### config.mk
export PLATFORM = asap7
export DESIGN_NAME = mem_access
export DESIGN_NICKNAME = d
export VERILOG_FILES = /design/src/rtl/mem_access.sv
export SDC_FILE = /design/constraint.sdc
export NUM_CORES = 1
export LEC_CHECK = 0
export BUFFER_PORTS_ARGS = -buffer_cell BUFx2_ASAP7_75t_R
export CAP_MARGIN = 30
export CORE_ASPECT_RATIO = 1.4
export CORE_UTILIZATION = 40
export CORNER = BC
export CTS_CLUSTER_DIAMETER = 5
export DETAILED_ROUTE_END_ITERATION = 6
export PLACE_DENSITY = 0.65
export SLEW_MARGIN = 20
export SYNTH_ARGS = -nofsm -noshare
export SYNTH_HDL_FRONTEND = slang
export SYNTH_SLANG_ARGS = --single-unit
### constraint.sdc
# times in ps, capacitances in fF
create_clock -name clk -period 720 [get_ports clk]
set_clock_uncertainty 10 [all_clocks]
set_input_delay 0 -clock clk [delete_from_list [all_inputs] [get_ports clk]]
set_output_delay 0 -clock clk [all_outputs]
set_load 10 [all_outputs]
### src/rtl/mem_access.sv
`default_nettype none
// ============================================================================
// Module      : mem_access
// Description : MEM pipeline stage. Issues load/store bus cycles over a
//               req/ack handshake, aligns load data and stalls the pipeline
//               while the bus is busy. LL/SC reservation enabled by LLSC_EN.
// Revision    : 1.0 - initial release
// ============================================================================
module mem_access #(
    parameter int TIMEOUT_CYCLES = 255
) (
    input  logic        clk,
    input  logic        rst,
    input  logic [5:0]  stall_i,
    input  logic [4:0]  wd_i,
    input  logic        wreg_i,
    input  logic [31:0] wdata_i,
    input  logic [31:0] hi_i,
    input  logic [31:0] lo_i,
    input  logic        whilo_i,
    input  logic [7:0]  aluop_i,
    input  logic [31:0] mem_addr_i,
    input  logic [31:0] reg2_i,
    input  logic [31:0] bus_rdata_i,
    input  logic        bus_ack_i,
    input  logic        llbit_clr_i,
    output logic [4:0]  wd_o,
    output logic        wreg_o,
    output logic [31:0] wdata_o,
    output logic [31:0] hi_o,
    output logic [31:0] lo_o,
    output logic        whilo_o,
    output logic        bus_req_o,
    output logic        bus_we_o,
    output logic [31:0] bus_addr_o,
    output logic [3:0]  bus_sel_o,
    output logic [31:0] bus_wdata_o,
    output logic        stallreq_o,
    output logic        misalign_o,
    output logic        bus_err_o
);

    localparam logic       c_RSTENABLE  = 1'b1;
    localparam logic       c_NOSTOP     = 1'b0;

    localparam logic [7:0] c_EXE_LB_OP  = 8'b1110_0000;
    localparam logic [7:0] c_EXE_LBU_OP = 8'b1110_0100;
    localparam logic [7:0] c_EXE_LH_OP  = 8'b1110_0001;
    localparam logic [7:0] c_EXE_LHU_OP = 8'b1110_0101;
    localparam logic [7:0] c_EXE_LW_OP  = 8'b1110_0011;
    localparam logic [7:0] c_EXE_LL_OP  = 8'b1111_0000;
    localparam logic [7:0] c_EXE_SB_OP  = 8'b1110_1000;
    localparam logic [7:0] c_EXE_SH_OP  = 8'b1110_1001;
    localparam logic [7:0] c_EXE_SW_OP  = 8'b1110_1011;
    localparam logic [7:0] c_EXE_SC_OP  = 8'b1111_1000;

    localparam logic [1:0] c_SZ_BYTE    = 2'd0;
    localparam logic [1:0] c_SZ_HALF    = 2'd1;
    localparam logic [1:0] c_SZ_WORD    = 2'd2;

    localparam int             c_CW      = $clog2(TIMEOUT_CYCLES + 2);
    localparam logic [c_CW-1:0] c_TIMEOUT = c_CW'(TIMEOUT_CYCLES);

    typedef enum logic [1:0] {
        S_IDLE = 2'd0,
        S_WAIT = 2'd1,
        S_DONE = 2'd2
    } state_t;

    state_t            r_state;
    logic [7:0]        r_op;
    logic [31:0]       r_addr;
    logic [31:0]       r_reg2;
    logic [4:0]        r_wd;
    logic              r_wreg_in;
    logic [31:0]       r_wdata_in;
    logic [c_CW-1:0]   r_cnt;
    logic              r_wreg;
    logic [31:0]       r_wdata;
    logic              r_bus_err;

    logic              w_idle;
    logic [7:0]        w_op;
    logic [31:0]       w_addr;
    logic [31:0]       w_reg2;
    logic              w_wreg_cur;
    logic [31:0]       w_wdata_cur;
    logic              w_is_mem;
    logic              w_is_load;
    logic              w_is_signed;
    logic [1:0]        w_size;
    logic              w_is_sc;
    logic              w_is_ll;
    logic              w_misalign;
    logic              w_sc_fail;
    logic              w_start;
    logic              w_active;
    logic [c_CW-1:0]   w_req_cnt;
    logic              w_timeout;
    logic [3:0]        w_sel;
    logic [31:0]       w_bwdata;
    logic [7:0]        w_byte;
    logic [15:0]       w_half;
    logic [31:0]       w_load_val;
    logic              w_res_wreg;
    logic [31:0]       w_res_wdata;
    logic              w_unused;

    // The op under service comes straight from EX/MEM in IDLE, from the latch otherwise
    assign w_idle      = (r_state == S_IDLE);
    assign w_op        = w_idle ? aluop_i    : r_op;
    assign w_addr      = w_idle ? mem_addr_i : r_addr;
    assign w_reg2      = w_idle ? reg2_i     : r_reg2;
    assign w_wreg_cur  = w_idle ? wreg_i     : r_wreg_in;
    assign w_wdata_cur = w_idle ? wdata_i    : r_wdata_in;

    always_comb begin
        w_is_mem    = 1'b1;
        w_is_load   = 1'b0;
        w_is_signed = 1'b0;
        w_size      = c_SZ_WORD;
        case (w_op)
            c_EXE_LB_OP:  begin w_is_load = 1'b1; w_is_signed = 1'b1; w_size = c_SZ_BYTE; end
            c_EXE_LBU_OP: begin w_is_load = 1'b1; w_size = c_SZ_BYTE; end
            c_EXE_LH_OP:  begin w_is_load = 1'b1; w_is_signed = 1'b1; w_size = c_SZ_HALF; end
            c_EXE_LHU_OP: begin w_is_load = 1'b1; w_size = c_SZ_HALF; end
            c_EXE_LW_OP,
            c_EXE_LL_OP:  w_is_load = 1'b1;
            c_EXE_SB_OP:  w_size = c_SZ_BYTE;
            c_EXE_SH_OP:  w_size = c_SZ_HALF;
            c_EXE_SW_OP,
            c_EXE_SC_OP:  w_size = c_SZ_WORD;
            default:      w_is_mem = 1'b0;
        endcase
    end

    assign w_is_sc    = (w_op == c_EXE_SC_OP);
    assign w_is_ll    = (w_op == c_EXE_LL_OP);
    assign w_misalign = w_is_mem & (((w_size == c_SZ_HALF) & w_addr[0]) |
                                    ((w_size == c_SZ_WORD) & (w_addr[1:0] != 2'b00)));

`ifdef LLSC_EN
    logic r_llbit;

    // A clear from an exception wins over a reservation set in the same cycle
    always_ff @(posedge clk) begin
        if (rst == c_RSTENABLE) begin
            r_llbit <= 1'b0;
        end else if (llbit_clr_i) begin
            r_llbit <= 1'b0;
        end else if (w_active & bus_ack_i & w_is_ll) begin
            r_llbit <= 1'b1;
        end else if (w_start & w_is_sc) begin
            r_llbit <= 1'b0;
        end
    end

    assign w_sc_fail = w_is_sc & ~r_llbit;
    assign w_unused  = ^{stall_i[5], stall_i[3:0]};
`else
    assign w_sc_fail = 1'b0;
    assign w_unused  = ^{stall_i[5], stall_i[3:0], llbit_clr_i, w_is_ll};
`endif

    assign w_start   = w_idle & w_is_mem & ~w_misalign & ~w_sc_fail;
    assign w_active  = w_start | (r_state == S_WAIT);
    assign w_req_cnt = w_idle ? c_CW'(1) : r_cnt + c_CW'(1);
    assign w_timeout = (TIMEOUT_CYCLES != 0) & w_active & ~bus_ack_i & (w_req_cnt == c_TIMEOUT);

    // Byte lanes are big-endian: address offset 0 maps to bits 31:24
    always_comb begin
        case (w_size)
            c_SZ_BYTE: begin
                w_sel    = 4'b1000 >> w_addr[1:0];
                w_bwdata = {4{w_reg2[7:0]}};
            end
            c_SZ_HALF: begin
                w_sel    = w_addr[1] ? 4'b0011 : 4'b1100;
                w_bwdata = {2{w_reg2[15:0]}};
            end
            default: begin
                w_sel    = 4'b1111;
                w_bwdata = w_reg2;
            end
        endcase
    end

    always_comb begin
        case (w_addr[1:0])
            2'b00:   w_byte = bus_rdata_i[31:24];
            2'b01:   w_byte = bus_rdata_i[23:16];
            2'b10:   w_byte = bus_rdata_i[15:8];
            default: w_byte = bus_rdata_i[7:0];
        endcase
        w_half = w_addr[1] ? bus_rdata_i[15:0] : bus_rdata_i[31:16];
        case (w_size)
            c_SZ_BYTE: w_load_val = {{24{w_is_signed & w_byte[7]}}, w_byte};
            c_SZ_HALF: w_load_val = {{16{w_is_signed & w_half[15]}}, w_half};
            default:   w_load_val = bus_rdata_i;
        endcase
    end

    assign w_res_wreg  = w_is_sc | w_wreg_cur;
    assign w_res_wdata = w_is_load ? w_load_val : (w_is_sc ? 32'd1 : w_wdata_cur);

    always_ff @(posedge clk) begin
        if (rst == c_RSTENABLE) begin
            r_state    <= S_IDLE;
            r_op       <= 8'd0;
            r_addr     <= 32'd0;
            r_reg2     <= 32'd0;
            r_wd       <= 5'd0;
            r_wreg_in  <= 1'b0;
            r_wdata_in <= 32'd0;
            r_cnt      <= '0;
            r_wreg     <= 1'b0;
            r_wdata    <= 32'd0;
            r_bus_err  <= 1'b0;
        end else begin
            r_bus_err <= 1'b0;
            if (w_start) begin
                r_op       <= aluop_i;
                r_addr     <= mem_addr_i;
                r_reg2     <= reg2_i;
                r_wd       <= wd_i;
                r_wreg_in  <= wreg_i;
                r_wdata_in <= wdata_i;
            end
            case (r_state)
                S_IDLE, S_WAIT: begin
                    if (w_active) begin
                        r_cnt <= w_req_cnt;
                        if (bus_ack_i) begin
                            r_state <= S_DONE;
                            r_wreg  <= w_res_wreg;
                            r_wdata <= w_res_wdata;
                        end else if (w_timeout) begin
                            r_state   <= S_DONE;
                            r_wreg    <= 1'b0;
                            r_wdata   <= 32'd0;
                            r_bus_err <= 1'b1;
                        end else begin
                            r_state <= S_WAIT;
                        end
                    end
                end
                S_DONE: begin
                    if (stall_i[4] == c_NOSTOP) begin
                        r_state <= S_IDLE;
                    end
                end
                default: r_state <= S_IDLE;
            endcase
        end
    end

    always_comb begin
        wd_o    = wd_i;
        wreg_o  = wreg_i;
        wdata_o = wdata_i;
        case (r_state)
            S_IDLE: begin
                if (w_misalign) begin
                    wreg_o = 1'b0;
                end else if (w_sc_fail) begin
                    wreg_o  = 1'b1;
                    wdata_o = 32'd0;
                end else if (w_start) begin
                    wreg_o = 1'b0;
                end
            end
            S_WAIT: begin
                wd_o    = r_wd;
                wreg_o  = 1'b0;
                wdata_o = 32'd0;
            end
            default: begin
                wd_o    = r_wd;
                wreg_o  = r_wreg;
                wdata_o = r_wdata;
            end
        endcase
    end

    assign hi_o        = hi_i;
    assign lo_o        = lo_i;
    assign whilo_o     = whilo_i;
    assign bus_req_o   = w_active;
    assign stallreq_o  = w_active;
    assign bus_we_o    = w_active & ~w_is_load;
    assign bus_addr_o  = w_active ? {w_addr[31:2], 2'b00} : 32'd0;
    assign bus_sel_o   = w_active ? w_sel : 4'd0;
    assign bus_wdata_o = (w_active & ~w_is_load) ? w_bwdata : 32'd0;
    assign misalign_o  = w_idle & w_misalign;
    assign bus_err_o   = r_bus_err;

endmodule
`default_nettype wire
# Word-level counts from Yosys, hierarchy flattened

Index checks and enable logic that the tools add are counted.

Bits in registers: 155
Input port bits: 217

Eq/ne operators: 19
Bitwise gates (word level): 19
$add $sub $neg: 1
Reductions and logical operators: 15
Muxes and demuxes: 36
Shift-type cells: 1

Operator list:

| cell                                           | number |
|---|---|
| two-way mux 32 bit                             | 9 |
| case mux 32 bit (2 select lines)               | 3 |
| == test 8 bit (second input constant)          | 10 |
| case mux 8 bit (3 select lines)                | 1 |
| two-way mux 16 bit                             | 1 |
| bitwise AND 1 bit                              | 11 |
| OR reduction 10 bit                            | 1 |
| adder 9 x 1 -> 9 bit (second input constant)   | 1 |
| == test 9 x 8 -> 1 bit (second input constant) | 1 |
| two-way mux 1 bit                              | 9 |
| two-way mux 9 bit                              | 1 |
| two-way mux 2 bit                              | 4 |
| two-way mux 4 bit                              | 2 |
| two-way mux 8 bit                              | 1 |
| case mux 2 bit (2 select lines)                | 2 |
| case mux 4 bit (2 select lines)                | 1 |
| == test 2 x 1 -> 1 bit (second input constant) | 3 |
| == test 2 bit (second input constant)          | 3 |
| zero test 2 bit                                | 3 |
| OR reduction 3 bit                             | 2 |
| OR reduction 6 bit                             | 1 |
| two-way mux 5 bit                              | 1 |
| inverter 1 bit                                 | 5 |
| inequality test 2 bit (second input constant)  | 2 |
| other kinds (8)                                | 13 |

# Logic depth before layout (Yosys ltp)

Gate-level depths: netlist of run 1.

Word-level depth: 18
Depth in mapped cells: 12

# Least setup slack after synthesis of run 1

No wires, ideal clock.

Path kind: register -> output
Start: reg r_state[0]
End: out bus_wdata_o[23]
Cell stages (with the launch flop): 12
Setup slack: 407.6 ps
Buffers on the path: 4
Required time: 710.0 ps
Arrival time: 302.4 ps
Cell sequence: DFFHQNx1 > BUFx6f > NAND2x2 > BUFx6f > OR4x1 > AO221x1 > OA21x2 > OR4x1 > BUFx3 > NAND2x2 > BUFx2 > AND3x1

Word-level cells in the longest chain between the ends: 14
Elaborated cells on any way between the ends: 38

Ends and longest elaborated chain:

| item                                                    | RTL line | text |
|---|---|---|
| start: declaration                                      | 70       | `state_t r_state;` |
| start signal: assignment                                | 208      | `r_state <= S_IDLE;` |
| start signal: assignment                                | 234      | `r_state <= S_DONE;` |
| start signal: assignment                                | 238      | `r_state <= S_DONE;` |
| zero test 2 bit                                         | 110      | `assign w_idle = (r_state == S_IDLE);` |
| two-way mux 8 bit                                       | 111      | `assign w_op = w_idle ? aluop_i : r_op;` |
| == test 8 bit                                           | 122      | `case (w_op)` |
| OR reduction 3 bit (no line)                            | --       |  |
| case mux 2 bit (2 select lines)                         | 122      |  |
| == test 2 x 1 -> 1 bit or == test 2 bit (tied branches) | 139, 140 |  |
| bitwise AND 1 bit (on tied branches)                    | 139, 140 |  |
| OR 1 bit                                                | 139      | `assign w_misalign = w_is_mem & (((w_size == c_SZ_HALF) & w_addr[0]) \|` |
| bitwise AND 1 bit                                       | 139      |  |
| inverter 1 bit                                          | 165      | `assign w_start = w_idle & w_is_mem & ~w_misalign & ~w_sc_fail;` |
| bitwise AND 1 bit                                       | 165      |  |
| OR 1 bit (*)                                            | 166      | `assign w_active = w_start \| (r_state == S_WAIT);` |
| named net bus_req_o                                     | 33       | `output logic bus_req_o,` |
| bitwise AND 1 bit (*)                                   | 293      | `assign bus_wdata_o = (w_active & ~w_is_load) ? w_bwdata : 32'd0;` |
| two-way mux 32 bit (*)                                  | 293      |  |
| end: declaration                                        | 37       | `output logic [31:0] bus_wdata_o,` |

Mark *: on every way through the listed nets, which the timed path passes. The rest lies on a longest branch.

# Worst setup path in the final report of run 1

Start: reg r_state[0]
End: out bus_addr_o[12]

Word-level cells in the longest chain between the ends: 13
Elaborated cells on any way between the ends: 31

Ends and longest elaborated chain:

| item                                                    | RTL line | text |
|---|---|---|
| zero test 2 bit                                         | 110      |  |
| two-way mux 8 bit                                       | 111      |  |
| == test 8 bit                                           | 122      |  |
| OR reduction 3 bit (no line)                            | --       |  |
| case mux 2 bit (2 select lines)                         | 122      |  |
| == test 2 x 1 -> 1 bit or == test 2 bit (tied branches) | 139, 140 |  |
| bitwise AND 1 bit (on tied branches)                    | 139, 140 |  |
| OR 1 bit                                                | 139      |  |
| bitwise AND 1 bit                                       | 139      |  |
| inverter 1 bit                                          | 165      |  |
| bitwise AND 1 bit                                       | 165      |  |
| OR 1 bit                                                | 166      |  |
| two-way mux 32 bit (*)                                  | 291      | `assign bus_addr_o = w_active ? {w_addr[31:2], 2'b00} : 32'd0;` |
| end: declaration                                        | 35       | `output logic [31:0] bus_addr_o,` |

Every way passes the cells marked *; elsewhere a longest branch is shown, timed or not.

==> metrics.txt, run 1 <==
status=finished with violations; failing checks=negative hold slack; Tot Pwr=around 1 mW; CORE AREA=around 340 sq um; diode count=0; largest cells by area after synthesis=DFFHQNx1, OA211x2, NAND2x1, BUFx2, AO32x1; worst setup slack after layout=81.5 ps; final net count=2100; M3 WL=between 2000 and 2500 microns; Initial DRT Pass Iterations=4; share of the synthesized area in the top cell type=0.324; Final Critical Period=about 640 ps; clk buf depth=2; CP max FO=44; Logic pwr share=0.185; slew at the pin with the worst max-slew slack=231 ps; period utilization=0.887; Worst-Skew Late Latency=about 62 ps; Worst Hold Class=primary input to register; Avg Vias per Cell=roughly 7.2; leakage=between 100 and 150 nW; post-synthesis sequential area ratio=0.324; vias in the first global route=11900; share of cells above drive strength 1=0.629; maxcap violations=0; H-tree Lvls=4; Synth warnings=1; Detail Route Antenna Nets=0; pins over their slew limit=0; max_slew headroom=0.277; row cnt=between 80 and 90; RSZ-0062 raised after global routing=no; Setup WS pre-CTS=about 140 ps; final hold slack=-9.86 ps; Overflow after GRT=0; sequential power share=0.324; Worst Setup Path Type=register to output port; Critical Path RT=around 710 ps; Post-CTS Setup Bufs=0; M2 wire length=roughly 1500 microns; setup_tns=0 ps; GPL Wtd Cong=between 0.5 and 0.6; per-instance average area after synthesis=about 0.12 sq um; Die ar.=429 sq um; Synth area leader=DFFHQNx1; Clock Tree Root=BUFx8; arrival time worst endpoint=about 630 ps; Setup violations, final=0; Pint=0.764 mW; hold buffers post-CTS=roughly 290; gr usage total=0.109; Power Density=approximately 5000 nW/um^2; clock sink count=~160; Async S/R FF share, synth=0; chip width=17.8 microns; drt total wl=about 4600 microns; CTS Buf Count=17; CTS tree=built; Chip Height=between 20 and 25 microns; Synth Register Bits=around 160; Netlist cell types=35; Post-Syn Instances=roughly 1100; I/O pins=roughly 400; M4 wire len=roughly 560 microns; Clk pwr share=0.491; Mapped Area=140 sq um; post-CTS sizing=0; HPWL after detailed placement=approximately 2600 microns; CP Capture Type=output port; worst vdd ir=about 0.0035 V; first-pass GRT wire length=about 6100 microns; Detailed Route Iter0 Violations=322; via count=14900; Net Switching=between 0.2 and 0.3 mW; largest net degree at the start of global routing=~120; drt drc=0; switching share of power=0.257; nature of the critical path startpoint=register; Synth Flop Type=DFFHQNx1; Layout Area Growth over Synthesis=48.5%; clock-pin slew on the worst setup and hold paths=13 ps; initial core utilization=0.406; highest clock rate=approximately 1600 MHz; Port Buffers=around 250; Hold Vio Cnt, Final=57; average routed wire per standard cell=~2.3 microns
cell families (layout without fill, tap and decap cells):
logic type | count (synthesis) | count (layout) | share of synthesized area
AO/OA/AOI/OAI | 405 | 405 | 0.338
buffers and inverters | 223 | 979 | 0.110
AND/OR/NAND/NOR | 352 | 352 | 0.225
XOR/XNOR | 3 | 3 | 0.00345
flip-flops | 155 | 155 | 0.324
other | 1 | 2 | 0.000313
cells in the final DEF (no fill, tap or decap), drive strengths merged, types with 2 or more instances in the layout:
master	instances
BUF	923
NAND2	219
OA211	170
DFFHQN	155
INV	51
AO21	50
AO32	49
AND3	38
OA21	35
OAI21	35
AO221	30
AND2	24
NOR2	21
OR2	20
AO22	16
OR3	15
AOI21	9
OR4	7
CKINVDC	5
AND4	4
AO222	4
AOI221	3
XNOR2	3
AND5	2
AOI22	2
TIELO	2
final cells by class:
type | instances | area (sq um)
Timing Repair Buffer | 898 | 66.2
Tie cell | 2 | 0.0875
Clock buffer | 25 | 8.08
Tap cell | 162 | 4.72
Clock inverter | 7 | 1.84
Multi-Input combinational cell | 760 | 79.0
Sequential cell | 155 | 45.2
Fill cell | 1663 | 136
Inverter | 49 | 2.16
per-layer routing:
metal,track usage,up-vias,share of wire
M3,0.221,1222,0.51
M7,0,-,0
M5,0.0370,10,0.043
M6,0.00100,0,0.00043
M4,0.0338,248,0.12
M1,-,5544,-
M2,0.240,7869,0.33
state kept, by name, summed over array words and instances (netlist names):
name and cells:
r_wdata 32, r_cnt 9, r_addr 32, bus_err_o 1, r_wd 5, r_reg2 32, r_state 2, r_wdata_in 32
r_op 8, r_wreg_in 1, r_wreg 1
worst max-delay path, cell delays in order, from the launching register on:
cell	delay (ps)
DFFHQNx1	61
NAND2x2	55
OR4x1	48
AO221x1	58
AND2x2	34
OR4x2	82
NAND2x2	82
BUFx3	43
OA211x2	30
BUFx2	28
per-stage QoR:
step           utilization  instances  cell area (sq um)
6_report             0.603       2058                207
3_5_place_dp         0.439       1393                151
3_3_place_gp         0.438       1392                151
4_1_cts              0.529       1713                182
2_1_floorplan            -       1140                140
5_1_grt              0.603       2058                207
power groups by stage:
stage | clock network [mW] | registers (mW) | logic, mW
6_report | 0.504 | 0.333 | 0.190
5_1_grt | 0.518 | 0.333 | 0.196
4_1_cts | 0.507 | 0.333 | 0.139
3_5_place_dp | 0 | 0.343 | 0.114
3_3_place_gp | 0 | 0.343 | 0.113
2_1_floorplan | 0 | 0.343 | 0.112
cells in the mapped netlist, types with 2 or more instances:
cell	count
AO21x1	49
BUFx2	151
AOI22x1	2
AOI221x1	3
AO222x2	4
AOI21x1	9
NOR2x1	20
NAND2x2	2
OR3x1	15
BUFx6f	3
AO221x1	30
BUFx3	20
OA211x2	170
OR2x2	20
XNOR2x2	3
AO22x1	16
AND5x1	2
NAND2x1	217
AO32x1	49
OA21x2	35
AND3x1	38
OAI21x1	35
AND2x2	23
OR4x1	7
INVx1	49
DFFHQNx1	155
AND4x1	4
path summary, 6_finish.rpt:
path	startpoint	end	slack, ps	cells past startpoint
worst max-delay path	r_state[0]$_SDFFE_PP0P_	bus_addr_o[12]	82	9
worst min-delay path	wdata_i[7]	r_wdata_in[7]$_SDFFE_PP0P_	-10	5
worst max register to register	r_state[0]$_SDFFE_PP0P_	r_wdata[18]$_SDFFE_PP0P_	117	9
worst min register to register	r_op[7]$_SDFFE_PP0P_	r_op[7]$_SDFFE_PP0P_	28	1
No activity file was read; power rests on OpenSTA's default activity.
==> inputs of run 2 (changes only) <==
--- a/config.mk
+++ b/config.mk
@@ -5,14 +5,16 @@
 export SDC_FILE = /design/constraint.sdc
 export NUM_CORES = 1
 export LEC_CHECK = 0
+export ABC_AREA = 1
 export BUFFER_PORTS_ARGS = -buffer_cell BUFx2_ASAP7_75t_R
-export CAP_MARGIN = 30
+export CAP_MARGIN = 10
 export CORE_ASPECT_RATIO = 1.4
 export CORE_UTILIZATION = 40
 export CORNER = BC
 export CTS_CLUSTER_DIAMETER = 5
 export DETAILED_ROUTE_END_ITERATION = 6
-export PLACE_DENSITY = 0.65
+export MAX_ROUTING_LAYER = M5
+export PLACE_DENSITY = 0.64
 export SLEW_MARGIN = 20
 export SYNTH_ARGS = -nofsm -noshare
 export SYNTH_HDL_FRONTEND = slang
==> metrics.txt, run 2 <==
status=finished with violations; failing checks=negative hold slack; Worst Hold Class=primary input to register; share of the synthesized area in the top cell type=0.286; Critical Path RT=a little over 700 ps; Mapped Area=roughly 160 sq um; Crit. path cell count=11; most frequent cells in the layout=BUFx2, NAND2x1, DFFHQNx1; via count=approximately 16000; worst flop-to-flop path startpoint=r_state[0]$_SDFFE_PP0P_; M4 Track Usage GR=0.0293; H-tree Lvls=4; slew at the pin with the worst max-slew slack=208 ps; period utilization=0.890; drt drc=0; Synth warnings=1; Post-Syn Instances=1331; Register Area=~45 sq um; Netlist cell types=31; Chip Height=25.5 microns; first-pass GRT wire length=around 6600 microns; share of cells above drive strength 1=0.577; Initial DRT Pass Iterations=4; Async S/R FF share, synth=0; CP Capture Point=bus_wdata_o[8]; Slowest-stage cell, CP=DFFHQNx1; pins over their slew limit=0; Worst-Skew Late Latency=61 ps; post-synthesis sequential area ratio=0.286; cell repeated most along the worst path=AOI21x1; placed cells=1603; Worst Setup Path Type=register to output port; setup_tns=0 ps; nature of the critical path startpoint=register; diode count=0; final hold slack=-0.220 ps; initial core utilization=0.407; gr usage total=0.141; per-instance average area after synthesis=roughly 0.12 sq um; highest clock rate=roughly 1600 MHz; hold buffers post-CTS=330; max_slew headroom=0.349; Post-synth top cells=NAND2x1, BUFx2, DFFHQNx1; clock sink count=between 150 and 200; largest net degree at the start of global routing=77; commonest non-fill, non-tap cell in the layout=BUFx2; filler-free cell count of the finished design=about 2400; register-to-register path setup slack=roughly 97 ps; post-CTS sizing=0; CTS Buf Count=17; Detailed Route Iter0 Violations=261; chip width=18.8 microns; Die ar.=just under 500 sq um; CP startpoint=r_state[0]$_SDFFE_PP0P_; CORE AREA=approximately 390 sq um; crit-path max cell delay=between 80 and 90 ps; Post-CTS Setup Bufs=0; row cnt=86; drt total wl=roughly 5000 microns; cell family with most CP delay=simple AND/OR/NAND/NOR gates; busiest grt layer=M3; largest cells by area after synthesis=DFFHQNx1, NAND2x1, OA211x2, AOI21x1, BUFx2; Synth area leader=DFFHQNx1; RSZ-0062 raised after global routing=no; worst r2r path cells=13; CP Capture Type=output port; Final Critical Period=641 ps; final net count=about 2400; Detail Route Antenna Nets=0; Hold Vio Cnt, Final=1; M2 Use GR=0.221; arrival time worst endpoint=around 630 ps; CP max FO=36; clock-pin slew on the worst setup and hold paths=between 10 and 15 ps; footprint of the multi-input gates=~96 sq um; CP Cell Sequence=NAND2x2, INVx3, AOI21x1, AND2x2, AOI21x1, NOR3x1, AOI21x1, NOR2x1, BUFx3, AND2x2, BUFx2; Filler Cell Count=1902; I/O pins=between 300 and 400; maxcap violations=0; count leader, synth=NAND2x1; Port Buffers=approximately 250; Synth Flop Type=DFFHQNx1; HPWL after detailed placement=2890 microns; clk buf depth=2; average routed wire per standard cell=2.10 microns; Power Density=4420 nW/um^2; worst vdd ir=~0.0023 V; GRT M3 Usage=0.237; CP bufs+invs=3; CTS tree=built; vias in the first global route=13200; Setup violations, final=0; GPL Wtd Cong=approximately 0.62; Synth Register Bits=155; worst reg2reg path endpoint=r_wdata[18]$_SDFFE_PP0P_; Overflow after GRT=0; Clock Tree Root=BUFx8; Layout Area Growth over Synthesis=46.5%; leakage=about 150 nW; Avg Vias per Cell=around 6.7
run 2: changes by cell type after synthesis, sizes merged, moves of 30 or more:
cell / delta
INV: +40
NAND2: +56
OAI21: +39
NOR3: +48
AO221: -30
AOI21: +94
NOR2: +61
AO32: -48
run 2: power by group:
part | internal (mW) | switching, mW | total (mW)
combinational | 0.103 | 0.122 | 0.225
clock | 0.312 | 0.155 | 0.467
sequential | 0.330 | 0.00227 | 0.333
run 2: stage by stage:
step / total power [mW] / utilization / setup WS (ps) / hold slack [ps] / cell area (sq um)
after global placement: 0.465 / 0.439 / 126 / -9.76 / 171
after global routing: 1.05 / 0.596 / 54.6 / -2.05 / 232
final: 1.02 / 0.596 / 79.2 / -0.220 / 232
after CTS: 0.959 / 0.522 / 83.0 / -36.7 / 203
after detailed placement: 0.465 / 0.439 / 118 / -9.76 / 171
after floorplan: 0.462 / - / 392 / 1.08 / 158
run 2: worst min-delay path by stage:
stage	cells past startpoint	endpoint	slack, ps	startpoint
global route	6	r_state[0]$_SDFFE_PP0P_	-2	bus_ack_i
detailed placement	0	hi_o[10]	-10	hi_i[10]
floorplan	1	r_addr[0]$_SDFFE_PP0P_	1	mem_addr_i[0]
CTS	5	r_wdata[16]$_SDFFE_PP0P_	-37	bus_rdata_i[16]
finish	6	r_state[0]$_SDFFE_PP0P_	-0.2	bus_ack_i
global placement	0	hi_o[10]	-10	hi_i[10]
run 2: worst min-delay path, cell delays in order:
cell	delay [ps]
BUFx2	11
BUFx2	12
BUFx2	14
INVx1	15
NAND2x1	17
AOI211x1	10
run 2: layout make-up:
cell class                      count  area share
Multi-Input combinational cell    912       0.414
Timing Repair Buffer              997       0.316
Sequential cell                   155       0.195
Clock buffer                       28      0.0337
Tap cell                          172      0.0216
Inverter                           89      0.0172
Clock inverter                      4     0.00157
Tie cell                            2    0.000377
run 2: logic make-up after synthesis:
| logic type | after synthesis | share of synthesized area |
|---|---|---|
| other | 1 | 0.000277 |
| and+or+nand+nor | 456 | 0.281 |
| xor gates and xnor gates | 1 | 0.00101 |
| AOI/OAI and AO/OA | 455 | 0.324 |
| buffers and inverters | 263 | 0.108 |
| DFF | 155 | 0.286 |
run 2: metal layers:
layer | wire [microns] | vias up
M1 | - | 6132
M2 | 1690 | 8348
M3 | 2590 | 1033
M4 | 486 | 208
M5 | 195 | 0
M6 | 0 | 0
M7 | 0 | -
==> inputs of run 3 (changes only) <==
--- a/config.mk
+++ b/config.mk
@@ -8,7 +8,7 @@
 export ABC_AREA = 1
 export BUFFER_PORTS_ARGS = -buffer_cell BUFx2_ASAP7_75t_R
 export CAP_MARGIN = 10
-export CORE_ASPECT_RATIO = 1.4
+export CORE_ASPECT_RATIO = 0.8
 export CORE_UTILIZATION = 40
 export CORNER = BC
 export CTS_CLUSTER_DIAMETER = 5
==> metrics.txt, run 3 (synthesized netlist as in run 2, its figures left out) <==
status=finished with violations; failing checks=negative hold slack; Initial DRT Pass Iterations=4; first-pass GRT wire length=between 6000 and 7000 microns; worst setup slack after layout=about 79 ps; Chip Height=between 15 and 20 microns; Critical Path RT=around 710 ps; Power Density=4350 nW/um^2; worst vdd ir=approximately 0.0024 V; setup_tns=0 ps; Detailed Route Iter0 Violations=roughly 250; vias in the first global route=between 10000 and 15000; drt drc=0; hold path startpoint=bus_rdata_i[0]; worst flop-to-flop path startpoint=r_state[0]$_SDFFE_PP0P_; most frequent cells in the layout=BUFx2, NAND2x1, DFFHQNx1; highest clock rate=roughly 1600 MHz; I/O pins=393; Filler Cell Count=about 2000; Avg Vias per Cell=roughly 7; arrival time worst endpoint=roughly 630 ps; Setup violations, final=0; drt total wl=about 4800 microns; GPL Wtd Cong=0.632; placed cells=approximately 1600; largest net degree at the start of global routing=approximately 120; Die ar.=479 sq um; Worst-Skew Late Latency=roughly 61 ps; post-CTS sizing=0; CP max FO=35; Layout Area Growth over Synthesis=44.0%; via count=around 16000; Detail Route Antenna Nets=0; initial core utilization=0.406; nature of the critical path startpoint=register; Hold Vio Cnt, Final=15; register-to-register path setup slack=around 120 ps; CP Capture Type=output port; worst reg2reg path endpoint=r_wdata[28]$_SDFFE_PP0P_; M3 WL=about 2300 microns; Register Area=around 45 sq um; row cnt=65; leakage=146 nW; Port Buffers=around 250; HPWL after detailed placement=around 2800 microns; worst r2r path cells=13; average routed wire per standard cell=2.11 microns; chip width=24.2 microns; Overflow after GRT=0; M4 wire len=475 microns; CTS tree=built; final net count=2362; clock-pin slew on the worst setup and hold paths=roughly 11 ps; CP startpoint=r_state[0]$_SDFFE_PP0P_; CORE AREA=about 390 sq um; Setup WS pre-CTS=roughly 150 ps; Hold Path Sink=r_wdata[0]$_SDFFE_PP0P_; clk buf depth=2; period utilization=0.890; M2 wire length=around 1800 microns; RSZ-0062 raised after global routing=no; commonest non-fill, non-tap cell in the layout=BUFx2; maxcap violations=0; gr usage total=0.139; footprint of the multi-input gates=roughly 96 sq um; diode count=0; share of cells above drive strength 1=0.571; clock sink count=approximately 160; filler-free cell count of the finished design=around 2300; CTS Buf Count=17; Finished Cell Area=approximately 230 sq um; max_slew headroom=0.288; Clock Tree Root=BUFx8; pins over their slew limit=0; Worst Setup Path Type=register to output port; H-tree Lvls=4; final hold slack=-11.6 ps; Final Critical Period=641 ps; Tot Pwr=between 0.9 and 1 mW; Worst Hold Class=primary input to register; Max Used Layer=M5; Placed Area=~170 sq um; final core utilization=0.585; slew at the pin with the worst max-slew slack=~230 ps; Worst Hold Path Cells=7
[run 3: changes by cell type in the layout (fill, tap and decap cells not counted), sizes merged]
cell / change
INV: +1
BUF: -30
[run 3: worst max path at each step]
stage	end	slack, ps	cells past startpoint
final	bus_wdata_o[0]	79	12
after global routing	bus_wdata_o[0]	54	12
after CTS	bus_wdata_o[4]	83	12
after detailed placement	bus_wdata_o[4]	153	12
after global placement	bus_wdata_o[0]	157	12
after floorplan	bus_wdata_o[19]	392	12
[run 3: worst max-delay path: stages (launching register included)]
cell and delay, ps:
DFFHQNx1 86, NAND2x2 67, OAI21x1 59, INVx1 36, NAND2x1 17, NOR2x1 12, OAI21x1 14, NAND2x1 18
AOI21x1 54, NOR2x1 87, INVx1 48, NOR2x1 16, BUFx2 29
[run 3: area by class of cell]
| type | instances | share of cell area |
|---|---|---|
| tap | 130 | 0.0166 |
| timing repair buffer | 968 | 0.312 |
| multi-input combinational | 912 | 0.421 |
| clock buffer | 27 | 0.0314 |
| tie | 2 | 0.000384 |
| clock inverter | 5 | 0.00211 |
| inverter | 89 | 0.0175 |
| sequential | 155 | 0.199 |
[run 3: where the power goes]
part           internal, mW  switching (mW)  total (mW)
sequential            0.330         0.00223       0.332
combinational         0.100           0.116       0.216
clock                 0.283           0.158       0.442
total                 0.714           0.277       0.990
[run 3: repair_timing]
item / CTS / global route
hold endpoints to repair: 211 / 211
setup buffers: 0 / 0
hold buffers: 318 / 382
[run 3: metal layers]
metal  vias up  global-route usage
M1        6074                   -
M2        8171               0.252
M3        1043               0.197
M4         303              0.0366
M5           0              0.0359
M6           0                   -
M7           -                   -
